--- src/rtl/fme_pkg.sv ---
// Shared types and helpers for the FME best-candidate capture path.
package fme_pkg;

  // Width of the winner position index coming from the finder.
  localparam int IDX_W = 3;
  localparam int SET_IDX_W = IDX_W - 1;

  typedef enum logic [1:0] {
    IDLE,
    CAPTURE,
    DRAIN
  } state_t;

  typedef struct packed {
    logic [SET_IDX_W-1:0] set;
    logic                 offset;
  } pos_t;

  // Position p lives in set p/2 at lane offset p%2.
  function automatic pos_t decode_pos(input logic [IDX_W-1:0] p);
    pos_t d;
    d.set    = p[IDX_W-1:1];
    d.offset = p[0];
    return d;
  endfunction

endpackage

--- src/rtl/fme_row_fifo.sv ---
// First-word fall-through row FIFO; the head row is visible on rd_data
// whenever count is non-zero, and reads zero when empty.
module fme_row_fifo #(
  parameter int WIDTH = 64,
  parameter int DEPTH = 8
) (
  input  logic                           clock,
  input  logic                           reset,
  input  logic                           wr_en,
  input  logic [WIDTH-1:0]               wr_data,
  input  logic                           rd_en,
  output logic [WIDTH-1:0]               rd_data,
  output logic [$clog2(DEPTH+1)-1:0]     count
);

  localparam int PTR_W = $clog2(DEPTH);
  localparam int CNT_W = $clog2(DEPTH+1);

  logic [WIDTH-1:0] mem [DEPTH];
  logic [PTR_W-1:0] wr_ptr;
  logic [PTR_W-1:0] rd_ptr;

  // NOTE: non-blocking assignments keep every register sampling pre-edge values.
  always_ff @(posedge clock or negedge reset) begin
    if (!reset) begin
      wr_ptr <= '0;
      rd_ptr <= '0;
      count  <= '0;
    end else begin
      if (wr_en) wr_ptr <= wr_ptr + PTR_W'(1);
      if (rd_en) rd_ptr <= rd_ptr + PTR_W'(1);
      if (wr_en && !rd_en)      count <= count + CNT_W'(1);
      else if (rd_en && !wr_en) count <= count - CNT_W'(1);
    end
  end

  // NOTE: storage is deliberately not reset; validity is tracked by count alone.
  always_ff @(posedge clock) begin
    if (wr_en) mem[wr_ptr] <= wr_data;
  end

  assign rd_data = (count != '0) ? mem[rd_ptr] : '0;

endmodule

--- src/rtl/best_candidate_capture.sv ---
// Captures ROWS selected sub-pel rows for each finder winner and streams them
// to the residual stage through a valid/ready FWFT FIFO.
module best_candidate_capture
  import fme_pkg::*;
#(
  parameter int DATAWIDTH = 8,
  parameter int LANES     = 8,
  parameter int NUM_SETS  = 3,
  parameter int NUM_POS   = 6,
  parameter int ROWS      = 8,
  parameter int DEPTH     = 8
) (
  input  logic                                    clock,
  input  logic                                    reset,
  input  logic                                    enable,
  input  logic                                    win_valid,
  input  logic [IDX_W-1:0]                        win_idx,
  input  logic                                    in_valid,
  output logic                                    in_ready,
  input  logic [NUM_SETS*(LANES+1)*DATAWIDTH-1:0] cand_in,
  output logic                                    out_valid,
  input  logic                                    out_ready,
  output logic [LANES*DATAWIDTH-1:0]              out_data,
  output logic                                    busy,
  output logic                                    done,
  output logic                                    err_overlap,
  output logic                                    err_idx
);

  localparam int ROW_W = LANES * DATAWIDTH;
  localparam int SET_W = (LANES + 1) * DATAWIDTH;
  localparam int CNT_W = $clog2(DEPTH + 1);
  localparam int RL_W  = $clog2(ROWS + 1);

  state_t           state;
  state_t           state_nx;
  logic [IDX_W-1:0] idx_q;
  logic [RL_W-1:0]  rows_left;
  logic [CNT_W-1:0] count;
  logic             done_q;
  logic [ROW_W-1:0] window;
  pos_t             pos;
  logic             idx_ok;
  logic             accept;
  logic             read;
  logic             start;

  assign pos    = decode_pos(idx_q);
  assign window = cand_in[int'(pos.set)*SET_W + int'(pos.offset)*DATAWIDTH +: ROW_W];

  assign idx_ok = int'(win_idx) < NUM_POS;
  assign start  = (state == IDLE) && win_valid && idx_ok;

  // Handshakes are masked by enable so a frozen cycle never counts a transfer.
  assign in_ready  = enable && (state == CAPTURE) && (count < CNT_W'(DEPTH));
  assign out_valid = enable && (count != '0);
  assign accept    = in_valid && in_ready;
  assign read      = out_valid && out_ready;

  assign busy        = (state != IDLE);
  assign done        = done_q && enable;
  assign err_overlap = enable && win_valid && (state != IDLE);
  assign err_idx     = enable && win_valid && !idx_ok;

  // NOTE: assigning the default first keeps this block free of inferred latches.
  always_comb begin
    state_nx = state;
    unique case (state)
      IDLE:    if (start) state_nx = CAPTURE;
      CAPTURE: if (accept && rows_left == RL_W'(1)) state_nx = DRAIN;
      DRAIN:   if (read && count == CNT_W'(1)) state_nx = IDLE;
      default: state_nx = IDLE;
    endcase
  end

  always_ff @(posedge clock or negedge reset) begin
    if (!reset) begin
      state     <= IDLE;
      idx_q     <= '0;
      rows_left <= '0;
      done_q    <= 1'b0;
    end else if (enable) begin
      state  <= state_nx;
      done_q <= (state == DRAIN) && (state_nx == IDLE);
      if (start) begin
        idx_q     <= win_idx;
        rows_left <= RL_W'(ROWS);
      end else if (accept) begin
        rows_left <= rows_left - RL_W'(1);
      end
    end
  end

  fme_row_fifo #(
    .WIDTH (ROW_W),
    .DEPTH (DEPTH)
  ) u_fifo (
    .clock   (clock),
    .reset   (reset),
    .wr_en   (accept),
    .wr_data (window),
    .rd_en   (read),
    .rd_data (out_data),
    .count   (count)
  );

endmodule

--- config.mk ---
export PLATFORM = ihp-sg13g2
export DESIGN_NAME = best_candidate_capture
export DESIGN_NICKNAME = d
export VERILOG_FILES = /design/src/rtl/fme_pkg.sv /design/src/rtl/fme_row_fifo.sv /design/src/rtl/best_candidate_capture.sv
export SDC_FILE = /design/constraint.sdc
export NUM_CORES = 1
export LEC_CHECK = 0
export ABC_AREA = 1
export BUFFER_PORTS_ARGS = -buffer_cell sg13g2_buf_2
export CAP_MARGIN = 40
export CELL_PAD_IN_SITES_DETAIL_PLACEMENT = 1
export CELL_PAD_IN_SITES_GLOBAL_PLACEMENT = 1
export CORE_UTILIZATION = 48
export DETAILED_ROUTE_END_ITERATION = 7
export PLACE_DENSITY_LB_ADDON = 0.25
export SLEW_MARGIN = 20
export SYNTH_ARGS = -nofsm -noshare
export SYNTH_HDL_FRONTEND = slang
export SYNTH_HIERARCHICAL = 1
export SYNTH_SLANG_ARGS = --single-unit
--- constraint.sdc ---
create_clock -name clock -period 1.7 [get_ports clock]
set_input_delay 0 -clock clock [delete_from_list [all_inputs] [get_ports clock]]
set_output_delay 0 -clock clock [all_outputs]
set_load 0.1 [all_outputs]
# Word level (Yosys, flattened, before mapping)
# Memories as Yosys holds them, arrays and structs flattened.
# Index checks and enable logic that the tools add are counted.
[word_totals] elab_cells=60 reg_bits=20 romBits=0 ram_bits=512 latchBits=0 mem_count=1 in_bits=225 out_inout_bits=70
[classes] muxes=11 n_lt_le_gt_ge=2 reduce_logical=27 div=0 multipliers=1 addsub=6 n_bitwise=0 n_eq_ne=4 shift=1
[mem_list] memory="u_fifo.mem" depth=8 width=64 rd=1 rd_clocked_by_memory_dff=0 write_ports=1 line_no="fme_row_fifo.sv:19" rtl="logic [WIDTH-1:0] mem [DEPTH];"
[ops] operator="variable part select 216 x 11 -> 64 bit" n=1
[ops] operator="two-way mux 64 bit" n=1
[ops] operator="logical AND 1 bit" n=16
[ops] operator="two-way mux 4 bit" n=4
[ops] operator="adder 9 x 4 -> 10 bit" n=1
[ops] operator="== test 4 x 1 -> 1 bit, second input constant" n=2
[ops] operator="subtractor 4 x 1 -> 4 bit, second input constant" n=2
[ops] operator="adder 3 x 1 -> 3 bit, second input constant" n=2
[ops] operator="multiplier 2 x 4 -> 6 bit, second input constant" n=1
[ops] operator="two-way mux 2 bit" n=3
[ops] operator="one-hot mux 2 bit (3 select lines)" n=1
[ops] operator="nonzero test 2 bit" n=3
[ops] operator="adder 4 x 1 -> 4 bit, second input constant" n=1
[ops] operator="zero test 2 bit" n=2
[ops] operator="less-than comparator 4 bit, second input constant" n=1
[ops] operator="AND reduction 2 bit" n=2
[ops] operator="nonzero test 4 bit" n=1
[ops] operator="zero test 1 bit" n=3
[ops] operator="less-than comparator 3 bit, second input constant" n=1
[ops] operator="== test 2 x 1 -> 1 bit, second input constant" n=1
[ops] operator="== test 2 bit, second input constant" n=1
[ops] operator="two-way mux 1 bit" n=2

# Depth between registers and ports, before layout
# Gate-level depths: netlist of run 1.
[logic_depth] word_depth=9 mapped_depth=12

# Cells and area by module
# Netlist of run 1, hierarchy kept.
[modules_own_cells] module="fme_row_fifo" cells_each=2706 area_each_um2=46156.1 seq_area_each_um2=25572.2 n_inst=1
[modules_own_cells] module="best_candidate_capture" cells_each=993 area_each_um2=8991.6 seq_area_each_um2=489.9 n_inst=1

# Least setup slack after synthesis of run 1
# No wires, ideal clock.
[synth_timing] kind="reg2reg" start="register u_fifo.count[3]" end="register u_fifo.count[2]" stages_incl_launch_ff=12 period_less_slack_ps=1723 t_arrival_ps=1604 n_path_buf=1 setup_slack_ps=-23 path_cell_list="dfrbpq_1 > nor3_1 > a21oi_1 > and2_1 > buf_4 > inv_1 > nand3_1 > a21oi_2 > nor2b_1 > nand2_1 > nand2_1 > nand2_1"
[synth_via] elab_chain_cells=6 elab_cells_between_ends=12
[synth_lines] element="start, declared" line_no="fme_row_fifo.sv:13" rtl="output logic [$clog2(DEPTH+1)-1:0] count"
[synth_lines] element="start signal, assigned" line_no="fme_row_fifo.sv:32" rtl="if (wr_en && !rd_en) count <= count + CNT_W'(1);"
[synth_lines] element="start signal, assigned" line_no="fme_row_fifo.sv:33" rtl="else if (rd_en && !wr_en) count <= count - CNT_W'(1);"
[synth_lines] element="nonzero test 4 bit *" line_no="best_candidate_capture.sv:56" rtl="assign out_valid = enable && (count != '0);"
[synth_lines] element="logical AND 1 bit *" line_no="best_candidate_capture.sv:56"
[synth_lines] element="net out_valid" line_no="best_candidate_capture.sv:21" rtl="output logic out_valid,"
[synth_lines] element="logical AND 1 bit *" line_no="best_candidate_capture.sv:58" rtl="assign read = out_valid && out_ready;"
[synth_lines] element="net read" line_no="best_candidate_capture.sv:45" rtl="logic read;"
[synth_lines] element="zero test 1 bit" line_no="fme_row_fifo.sv:32"
[synth_lines] element="logical AND 1 bit" line_no="fme_row_fifo.sv:32"
[synth_lines] element="two-way mux 4 bit / nonzero test 2 bit (equally long branches)"
# Mark *: on every way through the listed nets, which the timed path passes. The rest lies on a longest branch.
# A chain may end at the register's enable or synchronous reset.

# Worst setup path in the final report of run 1
[layout_timing] start="register idx_q[0]" end="memory u_fifo.mem[3][11]"
[layout_via] elab_chain_cells=2
[layout_lines] element="start, declared" line_no="best_candidate_capture.sv:37" rtl="logic [IDX_W-1:0] idx_q;"
[layout_lines] element="start signal, assigned" line_no="best_candidate_capture.sv:86" rtl="idx_q <= win_idx;"
[layout_lines] element="adder 9 x 4 -> 10 bit" line_no="best_candidate_capture.sv:49" rtl="assign window = cand_in[int'(pos.set)*SET_W + int'(pos.offset)*DATAWIDTH +: ROW_W];"
[layout_lines] element="variable part select 216 x 11 -> 64 bit" line_no="best_candidate_capture.sv:49"
[layout_lines] element="net window[11]" line_no="best_candidate_capture.sv:41" rtl="logic [ROW_W-1:0] window;"
[layout_lines] element="end, declared" line_no="fme_row_fifo.sv:19"
# The timed path passes the listed nets, and every way through them passes these cells.

==> results.sh, run 1 <==
export IMPL_synth_comb_area_leader="simple AND/OR/NAND/NOR gates"
export IMPL_fillers=7604
export IMPL_ant_nets=0
export IMPL_ys_warn_count=4
export IMPL_synth_area_sq_um=55150
export IMPL_die_h_um=374.0
export IMPL_pwr_share_comb=0.489
export IMPL_synth_simple_area_share=0.2509
export IMPL_hold_start="in_valid"
export IMPL_syn_avg_cell_area_sq_um=14.91
export IMPL_final_common_cell="nand2_1"
export IMPL_leakagePower_nw=2634
export IMPL_r2r_start="idx_q[0]"
export IMPL_power_internal_mw=45.72
export IMPL_cts_max_level=4
export IMPL_grt_overflow=0
export IMPL_core_sq_um=113800
export IMPL_synth_top_area_share=0.4726
export IMPL_num_antenna_cells=0
export IMPL_drtIter0Drc=2610
export IMPL_n_tap_cell=0
export IMPL_cp_required_ps=1900
export IMPL_use_metal2=0.3682
export IMPL_grtUsagemetal3=0.2459
export IMPL_cts_tree="done"
export IMPL_max_clock_freq_mhz=574.2
export IMPL_drv_fanout=1
export IMPL_synth_area_leaders="dfrbpq_1 (47%), nand2_1 (10%), o21ai_1 (10%)"
export IMPL_pwr_share_clk=0.173
export IMPL_drive_gt1_frac=0.1855
export IMPL_slowest_delay_ps=250
export IMPL_outcome="finished with violations"
export IMPL_use_metal4=0.008532
export IMPL_path_cells="xor2_1, buf_2, buf_8, buf_1, buf_1, nand2b_1, nand3_1, nand3_1, and2_1, inv_1, o21ai_1"
export IMPL_gp_congestion=0.6416
export IMPL_critPathBufInv=5
export IMPL_place_ws_ps=-124.1
export IMPL_totalWireLength_um=175700
export IMPL_num_vias=31380
export IMPL_fp_row_count=89
export IMPL_violations="fanout limit, setup timing"
export IMPL_globalRouteTotalUtil=0.1528
export IMPL_antenna_found_initial=0
export IMPL_fin_ws_ps=-41.52
export IMPL_crit_path_end_kind="register"
export IMPL_finalClockSkew_ps=10.71
export IMPL_clockBufferDepth=3
export IMPL_setup_viol_count_final=29
export IMPL_cts_buffers=84
export IMPL_clk_latency_ps=340
export IMPL_slew_violations=0
export IMPL_power_switching_mw=26.43
export IMPL_route_detailed_drc=0
export IMPL_finalCriticalPeriod_ps=1742
export IMPL_seq_power_share=0.338
export IMPL_ios=295
export IMPL_layout_common_cells="nand2_1 (770), o21ai_1 (618), dfrbpq_1 (526)"
export IMPL_grt_pass1_vias=31190
export IMPL_dpl_hpwl_um=126600
export IMPL_irDropWorstVdd_mv=80.82
export IMPL_slowest_stage="xor2_1"
export IMPL_yosysSeqAreaShare=0.4726
export IMPL_synth_mux_area_frac=0.0009870
export IMPL_startpoint="idx_q[0]"
export IMPL_grt_busiest_layer="Metal2"
export IMPL_switching_share=0.3663
export IMPL_grt_pass1_wl_um=244700
export IMPL_synth_xor_area_share=0.003158
export IMPL_cp_start_kind="register"
export IMPL_viasPerCell=6.341
export IMPL_fin_nets=5162
export IMPL_start_util=0.4844
export IMPL_yosysTopAreaCell="dfrbpq_1"
export IMPL_io_buffers=294
export IMPL_dieArea_sq_um=139900
export IMPL_rsz0062_at_grt="yes"
export IMPL_path_clk_slew_ps=30
export IMPL_critPathMaxFanout=8
export IMPL_synth_compound_area_frac=0.1605
export IMPL_max_cap_violations=0
export IMPL_syn_inst=3699
export IMPL_slew_headroom=0.8747
export IMPL_final_hold_violation_count=0
export IMPL_worstMarginPinSlew_ps=314.3
export IMPL_synthFlopType="dfrbpq_1"
export IMPL_clock_root_buffer="buf_16"
export IMPL_cts_sinks=532
export IMPL_syn_to_final_growth_pct=29.57
export IMPL_cp_top_family="buffers and inverters"
export IMPL_critPathKind="reg -> reg"
export IMPL_tns_ps=-409.2
export IMPL_arrival_ps=1940
export IMPL_fin_crit_sh=1.024
export IMPL_holdCritPathClass="in -> reg"
export IMPL_die_w_um=374.0
export IMPL_drt_pass1_iterations=5
export IMPL_post_drt_wl_per_cell_um=35.49
export IMPL_power_density_nw_per_um2=1010
export IMPL_synth_seq_cells=532
export IMPL_grt_max_degree=17
export IMPL_yosys_cell_types_count=38
-- worst min-delay path: stages --
cell	delay (ps)
buf_2	60
inv_1	50
nor4_2	50
buf_1	110
o21ai_1	60
o21ai_1	40
-- flip-flops by register name (all words and copies together), names as in the netlist --
signal and flops:
rows_left 4, state 2, u_fifo/rd_ptr 3, done_q 1, u_fifo/mem 512, u_fifo/wr_ptr 3, idx_q 3, u_fifo/count 4
-- repair_timing --
item,CTS,global route
hold buffers,7,0
pin swaps,8,46
endpoints found under the hold margin,9,0
resized for setup,98,249
setup buffers,6,45
endpoints found under the setup margin,110,495
-- cells in the mapped netlist (all sizes together) (15+ instances only) --
cell type and instances:
nand4 15, nand2 797, dfrbpq 532, nor3 63
nand2b 230, nor2b 108, a22oi 73, nand3 273
a21oi 250, nor2 164, o21ai 618, buf 290
inv 218, nor4 26
-- final cells by class --
class                           instances  area (sq um)  share of cell area
Clock inverter                          1         10.89           0.0001523
Sequential cell                       532         26070              0.3649
Inverter                              218          1310             0.01833
Multi-Input combinational cell       2658         23440              0.3281
Timing Repair Buffer                  931         12510              0.1750
Tie cell                              512          3716             0.05200
Clock buffer                           97          4400             0.06157
-- cell families (layout without fill, tap and decap cells) --
family / Yosys count / in the layout
other: 1 / 512
AND/OR/NAND/NOR: 1688 / 1688
XOR/XNOR: 12 / 12
AO/OA/AOI/OAI: 955 / 955
buffers and inverters: 508 / 1247
multiplexers: 3 / 3
flip-flops: 532 / 532
-- power groups by stage --
| stage | combinational (mW) | clock [mW] | sequential, mW |
|---|---|---|---|
| after CTS | 32.9 | 12.4 | 24.3 |
| after detailed placement | 31.9 | 0 | 24.3 |
| final | 35.3 | 12.5 | 24.4 |
| after global placement | 31.4 | 0 | 24.2 |
| after floorplan | 19.0 | 0 | 23.7 |
| after global routing | 37.4 | 12.9 | 24.6 |
-- path summary, 6_finish.rpt --
path | slack [ps] | to | cells after the start
worst max-delay path | -40 | u_fifo/mem[3][11] | 11
worst min-delay path | 60 | rows_left[1] | 6
worst max register to register | -40 | u_fifo/mem[3][11] | 11
worst min register to register | 280 | u_fifo/mem[5][59] | 2
max in group asynchronous | 1070 | u_fifo/wr_ptr[2] | 3
min in group asynchronous | 260 | u_fifo/count[0] | 2
-- through the flow --
stage | utilization | std cells | power (mW) | area (sq um) | hold WS (ps)
floorplan | - | 4210 | 42.69 | 58940 | 97.01
global placement | 0.5700 | 4794 | 55.61 | 64890 | 232.9
detailed placement | 0.5701 | 4795 | 56.26 | 64900 | 235.7
CTS | 0.6135 | 4906 | 69.64 | 69850 | 11.41
global route | 0.6277 | 4949 | 74.94 | 71460 | 51.06
finish | 0.6277 | 4949 | 72.15 | 71460 | 62.19
-- metal layers --
layer | vias to the layer above | routed length (um) | share of wire
Metal1 | 14660 | - | -
Metal2 | 15180 | 86860 | 0.49
Metal3 | 1458 | 76200 | 0.43
Metal4 | 78 | 11770 | 0.067
Metal5 | - | 831 | 0.0047
(Power assumes the default switching activity.)
==> inputs of run 2 (changes only) <==
REMOVE_ABC_BUFFERS = 1   (was default)
==> results.sh, run 2 (synthesized netlist as in run 1, its figures left out) <==
export IMPL_dpl_hpwl_um=126300
export IMPL_rrSetupSlack_ps=-20
export IMPL_largest_register="u_fifo/mem"
export IMPL_post_drt_wl_per_cell_um=33.38
export IMPL_endpoint="u_fifo/mem[2][50]"
export IMPL_dieArea_sq_um=139900
export IMPL_worstMarginPinSlew_ps=322.7
export IMPL_grt_max_degree=17
export IMPL_fin_cells=4953
export IMPL_totalWireLength_um=165300
export IMPL_clk_latency_ps=350
export IMPL_multi_input_area_sq_um=23280
export IMPL_antenna_found_initial=1
export IMPL_pwr_share_comb=0.484
export IMPL_drive_gt1_frac=0.1783
export IMPL_syn_to_final_growth_pct=28.95
export IMPL_switching_share=0.3591
export IMPL_grt_pass1_vias=30240
export IMPL_layout_common_cells="nand2_1 (782), o21ai_1 (618), dfrbpq_1 (526)"
export IMPL_globalRouteTotalUtil=0.1470
export IMPL_routed_wl_metal3_um=75300
export IMPL_hold_start="win_valid"
export IMPL_ios=295
export IMPL_clockBufferDepth=3
export IMPL_route_detailed_drc=0
export IMPL_crit_path_end_kind="register"
export IMPL_clock_root_buffer="buf_16"
export IMPL_startpoint="idx_q[1]"
export IMPL_seq_power_share=0.342
export IMPL_final_common_cell="nand2_1"
export IMPL_outcome="finished with violations"
export IMPL_max_clock_freq_mhz=581.6
export IMPL_critPathMaxFanout=8
export IMPL_slew_headroom=0.8713
export IMPL_critPathKind="reg -> reg"
export IMPL_dr_wl_metal4_um=7832
export IMPL_num_vias=29930
export IMPL_n_tap_cell=0
export IMPL_largest_register_ffs=512
export IMPL_setup_viol_count_final=9
export IMPL_hold_depth=4
export IMPL_whs_ps=57.25
export IMPL_drv_fanout=1
export IMPL_die_w_um=374.0
export IMPL_seq_area_sq_um=26070
export IMPL_cts_sinks=532
export IMPL_top_regs="u_fifo/mem: 512 flops, rows_left: 4 flops, u_fifo/count: 4 flops"
export IMPL_path_clk_slew_ps=30
export IMPL_drt_pass1_iterations=5
export IMPL_fin_crit_sh=1.011
export IMPL_gp_congestion=0.5792
export IMPL_holdCritPathClass="in -> reg"
export IMPL_pwr_share_clk=0.175
export IMPL_fin_ws_ps=-19.29
export IMPL_rsz0062_at_grt="yes"
export IMPL_stdcell_area_sq_um=71120
export IMPL_cp_start_kind="register"
export IMPL_fillers=7649
export IMPL_viasPerCell=6.042
export IMPL_finalCriticalPeriod_ps=1719
export IMPL_io_buffers=294
export IMPL_max_cap_violations=0
export IMPL_arrival_ps=1940
export IMPL_die_h_um=374.0
export IMPL_cts_buffers=84
export IMPL_r2r_start="idx_q[1]"
export IMPL_num_antenna_cells=0
export IMPL_fp_row_count=89
export IMPL_final_hold_violation_count=0
export IMPL_leakagePower_nw=2653
export IMPL_slew_violations=0
export IMPL_cts_tree="done"
export IMPL_metal2_length_um=81880
export IMPL_core_sq_um=113800
export IMPL_cts_max_level=4
export IMPL_cp_required_ps=1920
export IMPL_power_internal_mw=45.50
export IMPL_power_density_nw_per_um2=998.3
export IMPL_dp_cells=4806
export IMPL_start_util=0.4844
export IMPL_grt_overflow=0
export IMPL_worstRegToRegCells=12
export IMPL_grt_pass1_wl_um=234100
export IMPL_power_switching_mw=25.50
export IMPL_ant_nets=0
export IMPL_fin_nets=5166
export IMPL_tns_ps=-73.20
export IMPL_postLayoutCoreUtil=0.6247
export IMPL_finalClockSkew_ps=17.75
export IMPL_placed_area_sq_um=64960
export IMPL_irDropWorstVdd_mv=20.73
export IMPL_violations="fanout limit, setup timing"
export IMPL_r2r_end="u_fifo/mem[2][50]"
export IMPL_drtIter0Drc=1948
## run 2: cell count changes in the layout (fill, tap and decap cells not counted), sizes merged
| cell | previous run | this run |
|---|---|---|
| buf | 1021 | 1023 |
| dlygate4sd3 | 7 | 9 |
## run 2: worst max-delay path: stages, from the launching register on
cell,delay (ps)
dfrbpq_2,230
buf_1,100
buf_2,140
nand3_1,130
nand2_1,130
buf_4,170
buf_2,140
nand3_1,100
nand3_1,60
nand3_1,140
inv_1,90
buf_8,100
o21ai_1,70
## run 2: cell type report
class / count / share of cell area
clock buffer: 97 / 0.06187
timing repair buffer: 935 / 0.1736
inverter: 218 / 0.01814
clock inverter: 1 / 0.0001531
sequential: 532 / 0.3666
multi-input combinational: 2658 / 0.3273
tie: 512 / 0.05225
## run 2: worst min path at each step
stage                   endpoint  slack, ps
CTS                 rows_left[0]          7
finish              rows_left[0]         60
floorplan                 done_q        100
global placement        state[1]        220
detailed placement      state[1]        220
global route        rows_left[0]        -20
## run 2: routing by layer
metal   GRT usage  vias to the layer above  part of all wire
Metal5  0.0004421                        -            0.0018
Metal4   0.006429                       18             0.047
Metal3     0.2449                      976              0.46
Metal2     0.3451                    14270              0.50
Metal1          -                    14670                 -
## run 2: repair_timing
| item | CTS | global route |
|---|---|---|
| gates cloned | 0 | 0 |
| setup buffers | 15 | 26 |
| hold buffers | 7 | 2 |
| setup endpoints to repair | 276 | 368 |
| hold endpoints to repair | 10 | 2 |
| pin swaps | 9 | 21 |
| gates resized for setup | 101 | 178 |
## run 2: power by group through the flow
stage,clock network (mW),registers [mW],logic [mW]
2_1_floorplan,0,24.3,15.6
3_3_place_gp,0,24.2,31.3
3_5_place_dp,0,24.3,31.8
4_1_cts,12.4,24.2,32.8
5_1_grt,12.8,24.5,36.4
6_report,12.4,24.3,34.3
## run 2: metrics by stage
stage                     setup slack, ps  total power [mW]
after CTS                          0.9721             69.32
after global routing               -79.01             73.77
after floorplan                     -3835             39.90
final                              -19.29             70.99
after global placement             -177.2             55.42
after detailed placement           -288.2             56.11
